`src/rtl/bus_sync_ctrl_pkg.sv`:
```
// Shared types and constants for the toggle-handshake bus synchronizer.
package bus_sync_pkg;

    localparam int BUS_WIDTH_DEFAULT = 8;

    typedef enum logic [1:0] {
        IDLE    = 2'b00,
        CAPTURE = 2'b01,
        HOLD    = 2'b10
    } state_t;

endpackage

```
`src/rtl/bus_sync_ctrl_df_sync.sv`:
```
// Two-flop synchronizer for single-bit or otherwise safe-to-cross signals.
module DF_Sync #(
    parameter int DATA_SIZE = 1
) (
    input  logic                 sync_clk,
    input  logic                 sync_rstn,
    input  logic [DATA_SIZE-1:0] unsync_bus,
    output logic [DATA_SIZE-1:0] sync_bus
);

    logic [DATA_SIZE-1:0] stage1;

    // Two back-to-back flops give the first stage a full cycle to resolve metastability.
    always_ff @(posedge sync_clk or negedge sync_rstn) begin
        if (!sync_rstn) begin
            stage1   <= '0;
            sync_bus <= '0;
        end else begin
            stage1   <= unsync_bus;
            sync_bus <= stage1;
        end
    end

endmodule

```
`src/rtl/bus_sync_ctrl.sv`:
```
// Receive side of a toggle req/ack bus crossing: detects the request toggle,
// captures the stable source bus, offers it downstream via valid/ready and
// returns an ack toggle to the source.
module bus_sync_ctrl
    import bus_sync_pkg::*;
#(
    parameter int BUS_WIDTH = BUS_WIDTH_DEFAULT
) (
    input  logic                 sync_clk,
    input  logic                 sync_rstn,
    input  logic [BUS_WIDTH-1:0] unsync_bus,
    input  logic                 unsync_req,
    input  logic                 sync_ready,
    output logic [BUS_WIDTH-1:0] sync_bus,
    output logic                 sync_valid,
    output logic                 sync_ack,
    output logic                 busy,
    output logic                 proto_err
);

    state_t state;
    state_t state_next;
    logic   req_s;
    logic   req_d;
    logic   req_edge;
    logic   capture_en;
    logic   complete_en;
    logic   lost_req;

    DF_Sync #(
        .DATA_SIZE (1)
    ) u_req_sync (
        .sync_clk   (sync_clk),
        .sync_rstn  (sync_rstn),
        .unsync_bus (unsync_req),
        .sync_bus   (req_s)
    );

    assign req_edge = req_s ^ req_d;
    assign lost_req = req_edge && (state != IDLE);

    // Delayed copy of the synchronized request, used only for toggle detection.
    always_ff @(posedge sync_clk or negedge sync_rstn) begin
        if (!sync_rstn) begin
            req_d <= 1'b0;
        end else begin
            req_d <= req_s;
        end
    end

    // State register.
    always_ff @(posedge sync_clk or negedge sync_rstn) begin
        if (!sync_rstn) begin
            state <= IDLE;
        end else begin
            state <= state_next;
        end
    end

    // Next-state decode plus one-cycle strobes for capture and completion.
    always_comb begin
        state_next  = state;
        capture_en  = 1'b0;
        complete_en = 1'b0;
        unique case (state)
            IDLE: begin
                if (req_edge) begin
                    state_next = CAPTURE;
                end
            end
            CAPTURE: begin
                capture_en = 1'b1;
                state_next = HOLD;
            end
            HOLD: begin
                if (sync_valid && sync_ready) begin
                    complete_en = 1'b1;
                    state_next  = IDLE;
                end
            end
            default: begin
                state_next = IDLE;
            end
        endcase
    end

    // Captured data persists between transfers; only reset clears it.
    always_ff @(posedge sync_clk or negedge sync_rstn) begin
        if (!sync_rstn) begin
            sync_bus <= '0;
        end else if (capture_en) begin
            sync_bus <= unsync_bus;
        end
    end

    // Valid rises on capture and drops on the accepting handshake; ack toggles at the same moment.
    always_ff @(posedge sync_clk or negedge sync_rstn) begin
        if (!sync_rstn) begin
            sync_valid <= 1'b0;
            sync_ack   <= 1'b0;
        end else if (capture_en) begin
            sync_valid <= 1'b1;
        end else if (complete_en) begin
            sync_valid <= 1'b0;
            sync_ack   <= ~sync_ack;
        end
    end

    // Busy is its own flop tracking state != IDLE so it never glitches on state-bit changes.
    always_ff @(posedge sync_clk or negedge sync_rstn) begin
        if (!sync_rstn) begin
            busy <= 1'b0;
        end else begin
            busy <= (state_next != IDLE);
        end
    end

    // Sticky flag for a request toggle that arrived while a transfer was in progress.
    always_ff @(posedge sync_clk or negedge sync_rstn) begin
        if (!sync_rstn) begin
            proto_err <= 1'b0;
        end else if (lost_req) begin
            proto_err <= 1'b1;
        end
    end

endmodule
```
`config.mk`:
```
export PLATFORM = ihp-sg13g2
export DESIGN_NAME = bus_sync_ctrl
export DESIGN_NICKNAME = d
export VERILOG_FILES = /design/src/rtl/bus_sync_ctrl_pkg.sv /design/src/rtl/bus_sync_ctrl_df_sync.sv /design/src/rtl/bus_sync_ctrl.sv
export SDC_FILE = /design/constraint.sdc
export NUM_CORES = 1
export LEC_CHECK = 0
export BUFFER_PORTS_ARGS = -buffer_cell sg13g2_buf_2
export CORE_AREA = 20 20 83 86
export CTS_BUF_LIST = sg13g2_buf_2
export DETAILED_ROUTE_END_ITERATION = 8
export DIE_AREA = 0 0 103 106
export MAX_ROUTING_LAYER = Metal4
export PLACE_DENSITY = 0.55
export SYNTH_ARGS = -nofsm -noshare
export SYNTH_HDL_FRONTEND = slang
export SYNTH_SLANG_ARGS = --single-unit
```
`constraint.sdc`:
```
create_clock -name sync_clk -period 0.8 [get_ports sync_clk]
set_clock_uncertainty 0.1 [all_clocks]
set_input_delay 0.04 -clock sync_clk [delete_from_list [all_inputs] [get_ports sync_clk]]
set_output_delay 0.04 -clock sync_clk [all_outputs]
set_load 0.02 [all_outputs]
```
==> run summary, run 1 <==
P_leak -> 0.143 uW
hold path endpoint -> u_req_sync.sync_bus
Reg2Reg Depth -> 3
clock tree buffer depth -> 2
Global Route Usage Sum -> 0.0433
average size of a mapped cell -> 27.0 um2
routed length on Metal2 -> 1.06 mm
clk sinks -> 17
fin. max-slew vios -> 0
Arrival @ worst endpoint -> 0.74 ns
Final ANT Viol Nets -> 0
total grt overflow -> 0
post-synthesis net count -> 55
worst skew pair latency -> 0.18 ns
final core occ -> 0.439
Cell Area, Synth -> 0.00116 mm2
peak supply drop -> 6.99 mV
clock buffer count from CTS -> 5
Max Freq -> 1.30 GHz
Rel. slew slack -> 0.943
pins over their fanout limit -> 0
initial DRC count -> 20
worst flop-to-flop path endpoint -> sync_bus[5]
Clock Tree Root -> buf_2
diodes inserted -> 0
vias post-DR -> 450
DP HPWL -> 1.53 mm
Seq/Total Area, Yosys -> 0.716
Finished Layout Cells -> 90
tapcell count -> 0
CP Capture Type -> flop
initial antenna violation count -> 0
cells after synthesis -> 43
post-layout min period -> 0.769 ns
WL/cell -> 23.6 um
status -> complete, no violations
Core ar. -> 0.00377 mm2
Final setup viols -> 0
Die H -> 106 um
htree depth -> 2
critical path launch point type -> flop
r2r setup slk -> 0.03 ns
Tightest Pin Transition -> 0.143 ns
Synth area leaders -> dfrbpq_1 (72%), mux2_1 (12%), buf_8 (2.0%)
Fin. Hold Viols -> 0
IO Pins -> 24
RSZ-0062 raised after global routing -> yes
CTS tree -> built
largest area contributor in the netlist -> dfrbpq_1
chip width -> 103 um
Placer Congestion -> 0.720
dpl cells -> 70
final WL -> 2.12 mm
Critical Path RT -> 0.77 ns
Worst-path clk slew -> 0.06 ns
Reg-to-Reg Start -> state[1]
cell area power density -> 1710 mW/mm2
DR WL Metal4 -> 8 um
share of layout cells above drive strength 1 -> 0.378
top-area cell type share of the netlist area -> 0.716
vias per inst -> 5.00
CP Class -> reg -> reg
yosys warns -> 1
Hold Path Stages -> 0
Nets -> 101
Hold Startpoint -> u_req_sync.stage1
max cap viols -> 0
Initial Util -> 0.308
Synth Register Bits -> 17
number of global-route vias before repair -> 525
Port Buffers -> 23
largest net degree at the start of global routing -> 8
Die Area -> 0.0109 mm2
Rows -> 16
worst-path maximum fanout -> 7
Hold Crit Class -> reg -> reg
first-pass GRT wire length -> 3.38 mm
Synth cell types -> 16
WL Metal3 -> 1.06 mm
P&R area growth vs syn -> 42.4%
DR pass1 iterations -> 4
DRC -> 0
crit share post-route -> 0.961
## cell type report
type                       count  area, um2
timing repair buffer          40        454
sequential                    17        835
inverter                       3       16.3
multi-input combinational     22        290
clock buffer                   5       45.4
fill                         230       2120
clock inverter                 3       16.3
## through the flow
stage | instance area [um2] | hold WS [ns] | TNS [ns] | worst slack (ns) | total power [uW]
after CTS | 1640 | 0.101 | 0 | 0.00639 | 2840
after floorplan | 1160 | -0.0278 | 0 | 0.0254 | 2170
final | 1660 | 0.0993 | 0 | 0.0312 | 2840
after global placement | 1400 | 0.0325 | 0 | 0.0360 | 2480
after detailed placement | 1400 | 0.0316 | 0 | 0.0193 | 2480
after global routing | 1660 | 0.108 | -0.0271 | -0.00882 | 2990
## cells in the final DEF, fill, tap and decap left out
cell type      instances
a21o_1                 1
a22oi_1                1
buf_1                  2
buf_2                 31
buf_8                  1
dfrbpq_1              16
dfrbpq_2               1
dlygate4sd3_1         11
inv_1                  6
mux2_1                 8
nand2_1                2
nand2b_1               1
nand2b_2               1
nand3_1                1
nand4_1                1
nor2_1                 1
nor3_1                 1
o21ai_1                2
xnor2_1                1
xor2_1                 1
## what timing repair did
action,CTS,global route
hold endpoints to repair,14,0
hold buffers,11,0
endpoints found under the setup margin,0,10
resized for setup,0,3
setup buffers,0,1
## Yosys cell counts, drive strengths merged
| cell | instances |
|---|---|
| dfrbpq | 17 |
| mux2 | 8 |
| inv | 3 |
| nand2 | 2 |
| nand2b | 2 |
| o21ai | 2 |
| a21o | 1 |
| a22oi | 1 |
| buf | 1 |
| nand3 | 1 |
| nand4 | 1 |
| nor2 | 1 |
| nor3 | 1 |
| xnor2 | 1 |
| xor2 | 1 |
## how the worst max path moves through the flow
| stage | start | endpoint | slack [ns] | cells past startpoint |
|---|---|---|---|---|
| 3_3_place_gp | state[1] | sync_bus[3] | 0.04 | 3 |
| 2_1_floorplan | state[1] | sync_bus[0] | 0.03 | 3 |
| 3_5_place_dp | state[1] | sync_bus[2] | 0.02 | 3 |
| 4_1_cts | state[1] | sync_bus[5] | 0.006 | 3 |
| 5_1_grt | state[1] | sync_bus[6] | -0.009 | 3 |
| 6_report | state[1] | sync_bus[5] | 0.03 | 3 |
## critical path, stage by stage (launching register included)
cell      delay, ns
dfrbpq_1       0.19
nand2b_2       0.13
buf_8          0.11
mux2_1         0.13
## where the power goes
group,total [uW],internal [uW],switching [uW]
clock network,326,135,191
registers,1680,1580,102
logic,831,443,388
## cell families after synthesis
kind of cell    count (synthesis)  synth area share
mux                             8             0.125
compound gates                  4            0.0359
flops                          17             0.716
simple gates                    8            0.0640
buf+inv                         4            0.0343
xor+xnor                        2            0.0250
## registers in the layout, summed over array words and instances (netlist names)
signal               flops
req_d                    1
sync_ack                 1
proto_err                1
sync_bus                 8
u_req_sync.sync_bus      1
u_req_sync.stage1        1
state                    2
sync_valid               1
busy                     1
## metal layers
| metal | global-route usage | part of all wire | vias up |
|---|---|---|---|
| Metal1 | - | - | 251 |
| Metal2 | 0.0791 | 0.50 | 197 |
| Metal3 | 0.0487 | 0.50 | 2 |
| Metal4 | 0 | 0.0038 | 0 |
| Metal5 | - | 0 | - |
No activity file was read; power rests on OpenSTA's default activity.
==> inputs of run 2 (changes only) <==
--- a/config.mk
+++ b/config.mk
@@ -14,4 +14,5 @@
 export PLACE_DENSITY = 0.55
 export SYNTH_ARGS = -nofsm -noshare
 export SYNTH_HDL_FRONTEND = slang
+export SYNTH_HIERARCHICAL = 1
 export SYNTH_SLANG_ARGS = --single-unit
==> run summary, run 2 <==
status -> complete, no violations
Die H -> 106 um
fin. max-slew vios -> 0
setup TNS -> 0 ns
number of global-route vias before repair -> 491
htree depth -> 2
Finished Layout Cells -> 89
CP Class -> reg -> reg
WP depth -> 3
max cap viols -> 0
WL/cell -> 22.8 um
clock buffer count from CTS -> 5
Max Freq -> 1.33 GHz
register area -> 833 um2
initial antenna violation count -> 0
CP Capture Type -> flop
Port Buffers -> 23
RSZ-0062 raised after global routing -> no
Logic pwr share -> 0.288
Global Route Usage Sum -> 0.0406
worst skew pair latency -> 0.19 ns
tapcell count -> 0
DP HPWL -> 1.55 mm
Synth Register Bits -> 17
Final ANT Viol Nets -> 0
largest net degree at the start of global routing -> 9
average size of a mapped cell -> 27.0 um2
Hold Path Stages -> 0
Arrival @ worst endpoint -> 0.73 ns
CP Cell Sequence -> nand2b_2 -> buf_4 -> mux2_1
initial DRC count -> 14
total setup buffers inserted after CTS -> 0
Critical Path RT -> 0.77 ns
Hold Startpoint -> u_req_sync/stage1
post-synthesis net count -> 55
max FFs per register -> 8
Seq pwr share -> 0.596
peak supply drop -> 10.9 mV
Synth cell types -> 15
fin area -> 0.00164 mm2
first-pass GRT wire length -> 3.17 mm
Tightest Pin Transition -> 0.127 ns
Core ar. -> 0.00377 mm2
DRC -> 0
cell area power density -> 1720 mW/mm2
Clock Tree Root -> buf_2
top post-synthesis cells by count -> dfrbpq_1 (17), mux2_1 (8), inv_1 (3)
Placed Area -> 0.00139 mm2
CP bufs+invs -> 1
Final setup viols -> 0
most flop-heavy register -> sync_bus
Clock power frac -> 0.116
top-area cell type share of the netlist area -> 0.716
chip width -> 103 um
Int Pwr -> 2150 uW
Seq/Total Area, Yosys -> 0.716
FILL cells -> 233
Hold Crit Class -> reg -> reg
Switching Share -> 0.239
diodes inserted -> 0
IO Pins -> 24
top_reg_cell synth -> dfrbpq_1
Rows -> 16
Reg2Reg Depth -> 3
Initial Util -> 0.308
CTS tree -> built
commonest non-fill, non-tap cell in the layout -> buf_2
r2r setup slk -> 0.05 ns
critical path launch point type -> flop
Fin. Hold Viols -> 0
slowest stage delay, CP -> 0.19 ns
Synth area leaders -> dfrbpq_1 (72%), mux2_1 (12%), xnor2_1 (2.5%)
cells after synthesis -> 43
vias post-DR -> 436
clk sinks -> 17
total grt overflow -> 0
share of layout cells above drive strength 1 -> 0.382
clock tree buffer depth -> 2
P&R area growth vs syn -> 41.0%
Reg-to-Reg Start -> state[1]
largest area contributor in the netlist -> dfrbpq_1
DR pass1 iterations -> 3
post-layout min period -> 0.753 ns
Placer Congestion -> 0.658
Power Total -> 2820 uW
cell family with most CP delay -> flip-flops
area occupied by multi-input gates -> 290 um2
Cell Area, Synth -> 0.00116 mm2
Sw Pwr -> 673 uW
worst-path maximum fanout -> 6
Worst-path clk slew -> 0.05 ns
Nets -> 100
final WL -> 2.03 mm
dpl cells -> 70
CP max-delay cell -> dfrbpq_1
Top Registers -> sync_bus (8), state (2)
most frequent cell after synthesis -> dfrbpq_1
hold path endpoint -> u_req_sync/sync_bus
most frequent cells in the layout -> buf_2 (32), dfrbpq_1 (17), dlygate4sd3_1 (11), mux2_1 (8), inv_1 (6)
Rel. slew slack -> 0.949
pins over their fanout limit -> 0
crit share post-route -> 0.941
vias per inst -> 4.90
yosys warns -> 4
worst flop-to-flop path endpoint -> sync_bus[3]
Die Area -> 0.0109 mm2
P_leak -> 0.143 uW
-- run 2: logic make-up after synthesis --
kind of cell / synth area share
mux: 0.125
flops: 0.716
compound gates: 0.0437
xor+xnor: 0.0250
buf+inv: 0.0343
simple gates: 0.0562
-- run 2: metal layers --
metal   GRT usage  up-vias  wire length, um
Metal1          -      248                -
Metal4          0        0               12
Metal3     0.0474        6              875
Metal5          -        -                0
Metal2     0.0717      182             1140
-- run 2: power groups by stage --
| stage | clock network (uW) | logic, uW | registers [uW] |
|---|---|---|---|
| 2_1_floorplan | 0 | 331 | 1850 |
| 3_3_place_gp | 0 | 777 | 1700 |
| 3_5_place_dp | 0 | 783 | 1700 |
| 4_1_cts | 337 | 818 | 1690 |
| 5_1_grt | 370 | 873 | 1720 |
| 6_report | 327 | 811 | 1680 |
-- run 2: timing repair --
item | CTS | global route
endpoints found under the setup margin | 0 | 9
gates resized for setup | 0 | 3
hold buffers | 11 | 0
endpoints found under the hold margin | 13 | 0
-- run 2: final cells by class --
type | instances | share of cell area
Clock buffer | 5 | 0.0277
Clock inverter | 3 | 0.00996
Inverter | 3 | 0.00996
Multi-Input combinational cell | 22 | 0.177
Sequential cell | 17 | 0.508
Timing Repair Buffer | 39 | 0.268
-- run 2: how the worst max path moves through the flow --
| stage | from | endpoint |
|---|---|---|
| floorplan | state[1] | sync_bus[0] |
| finish | state[1] | sync_bus[3] |
| global route | state[1] | sync_bus[4] |
| detailed placement | state[1] | sync_bus[3] |
| global placement | state[1] | sync_bus[5] |
| CTS | state[1] | sync_bus[3] |
-- run 2: stage by stage --
stage / setup WS [ns] / util / hold WS [ns]
after floorplan: 0.0421 / - / -0.0278
after global placement: 0.0453 / 0.368 / 0.0325
after detailed placement: 0.0329 / 0.368 / 0.0322
after CTS: 0.0106 / 0.432 / 0.103
after global routing: 0.00293 / 0.435 / 0.110
final: 0.0471 / 0.435 / 0.101
==> inputs of run 3 (changes only) <==
==> constraint.sdc (replaced) <==
create_clock -name sync_clk -period 0.8 [get_ports sync_clk]
set_clock_uncertainty 0.1 [all_clocks]
set_input_delay 0.04 -clock sync_clk [delete_from_list [all_inputs] [get_ports sync_clk]]
set_output_delay 0.04 -clock sync_clk [all_outputs]
set_load 0.1 [all_outputs]
==> run summary, run 3 (synthesis gave the netlist of run 2 again) <==
CP Capture Type -> flop
cell area power density -> 2220 mW/mm2
worst-path maximum fanout -> 6
most frequent cells in the layout -> buf_2 (31), dlygate4sd3_1 (11), dfrbpq_2 (10), mux2_1 (8), dfrbpq_1 (7)
FILL cells -> 224
peak supply drop -> 15.1 mV
Final setup viols -> 0
Tightest Pin Transition -> 0.218 ns
Rows -> 16
pins over their fanout limit -> 0
Die Area -> 0.0109 mm2
total setup buffers inserted after CTS -> 0
Core ar. -> 0.00377 mm2
post-layout min period -> 0.777 ns
largest net degree at the start of global routing -> 9
Port Buffers -> 23
htree depth -> 2
P_leak -> 0.145 uW
Rel. slew slack -> 0.913
CTS tree -> built
Placer Congestion -> 0.613
initial DRC count -> 21
first-pass GRT wire length -> 3.25 mm
Worst-path clk slew -> 0.06 ns
P&R area growth vs syn -> 42.4%
Clock Tree Root -> buf_2
status -> complete, no violations
Global Route Usage Sum -> 0.0409
IO Pins -> 24
initial antenna violation count -> 0
final core occ -> 0.439
DRC -> 0
critical path launch point type -> flop
clock tree buffer depth -> 2
DP HPWL -> 1.61 mm
dpl cells -> 70
vias post-DR -> 429
worst skew pair latency -> 0.18 ns
max cap viols -> 0
Initial Util -> 0.308
crit share post-route -> 0.971
Die H -> 106 um
tapcell count -> 0
commonest non-fill, non-tap cell in the layout -> buf_2
number of global-route vias before repair -> 522
Critical Path RT -> 0.77 ns
most flop-heavy register -> sync_bus
fin. max-slew vios -> 0
RSZ-0062 raised after global routing -> yes
max FFs per register -> 8
share of layout cells above drive strength 1 -> 0.483
Fin. Hold Viols -> 0
setup slack after layout -> 0.0229 ns
clock buffer count from CTS -> 5
WL/cell -> 24.1 um
Nets -> 100
Max Freq -> 1.29 GHz
Arrival @ worst endpoint -> 0.74 ns
chip width -> 103 um
DP Worst Slack -> 0.0136 ns
clk sinks -> 17
DR pass1 iterations -> 4
total grt overflow -> 0
final WL -> 2.14 mm
Top Registers -> sync_bus (8), state (2)
diodes inserted -> 0
Hold Crit Class -> reg -> reg
vias per inst -> 4.82
Final ANT Viol Nets -> 0
Finished Layout Cells -> 89
CP Class -> reg -> reg
==> run 3: changes by cell type in the layout (fill, tap and decap cells not counted) <==
cell / before / now
buf_1: 0 / 1
dfrbpq_2: 0 / 10
buf_2: 32 / 31
dfrbpq_1: 17 / 7
==> run 3: cell type report <==
cell class,instances,area [um2],share of cell area
timing repair buffer,39,437,0.264
sequential,17,851,0.514
clock inverter,3,16.3,0.00986
clock buffer,5,45.4,0.0274
multi-input combinational,22,290,0.175
inverter,3,16.3,0.00986
==> run 3: timing repair <==
item                                    4_1_cts  5_1_grt
endpoints found under the hold margin        12        0
pin swaps                                     0        1
gates cloned                                  0        0
hold buffers                                 11        0
resized for setup                             1        1
endpoints found under the setup margin        3        9
==> run 3: per-layer routing <==
metal / track usage / vias to the layer above / wire length (um)
Metal1: - / 249 / -
Metal2: 0.0708 / 180 / 1230
Metal3: 0.0487 / 0 / 907
Metal4: 0 / 0 / 0
Metal5: - / - / 0
==> run 3: power breakdown <==
group | internal [uW] | switching (uW)
combinational | 441 | 1180
sequential | 1620 | 109
clock | 136 | 193
total | 2200 | 1480
==> run 3: metrics by stage <==
step	setup TNS, ns	cell area, um2	hold slack, ns	total power, uW
after floorplan	-0.0232	1180	-0.0278	3030
after global placement	0	1410	0.0312	3330
after detailed placement	0	1410	0.0318	3340
after CTS	0	1650	0.103	3700
after global routing	-0.129	1660	0.110	3820
final	0	1660	0.102	3680
==> run 3: worst paths after layout <==
kind	slack, ns	end	from	depth (start not counted)
worst max register to register	0.02	sync_bus[7]	state[1]	3
worst min-delay path	0.10	u_req_sync/sync_bus	u_req_sync/stage1	0
min in group asynchronous	0.31	sync_bus[7]	sync_rstn	2
worst max-delay path	0.02	sync_bus[7]	state[1]	3
worst min register to register	0.10	u_req_sync/sync_bus	u_req_sync/stage1	0
max in group asynchronous	0.10	busy	sync_rstn	3
==> run 3: critical path, cell delays in order, from the launching register on <==
cell and delay (ns):
dfrbpq_1 0.19, nand2b_2 0.09, buf_4 0.11, mux2_1 0.16
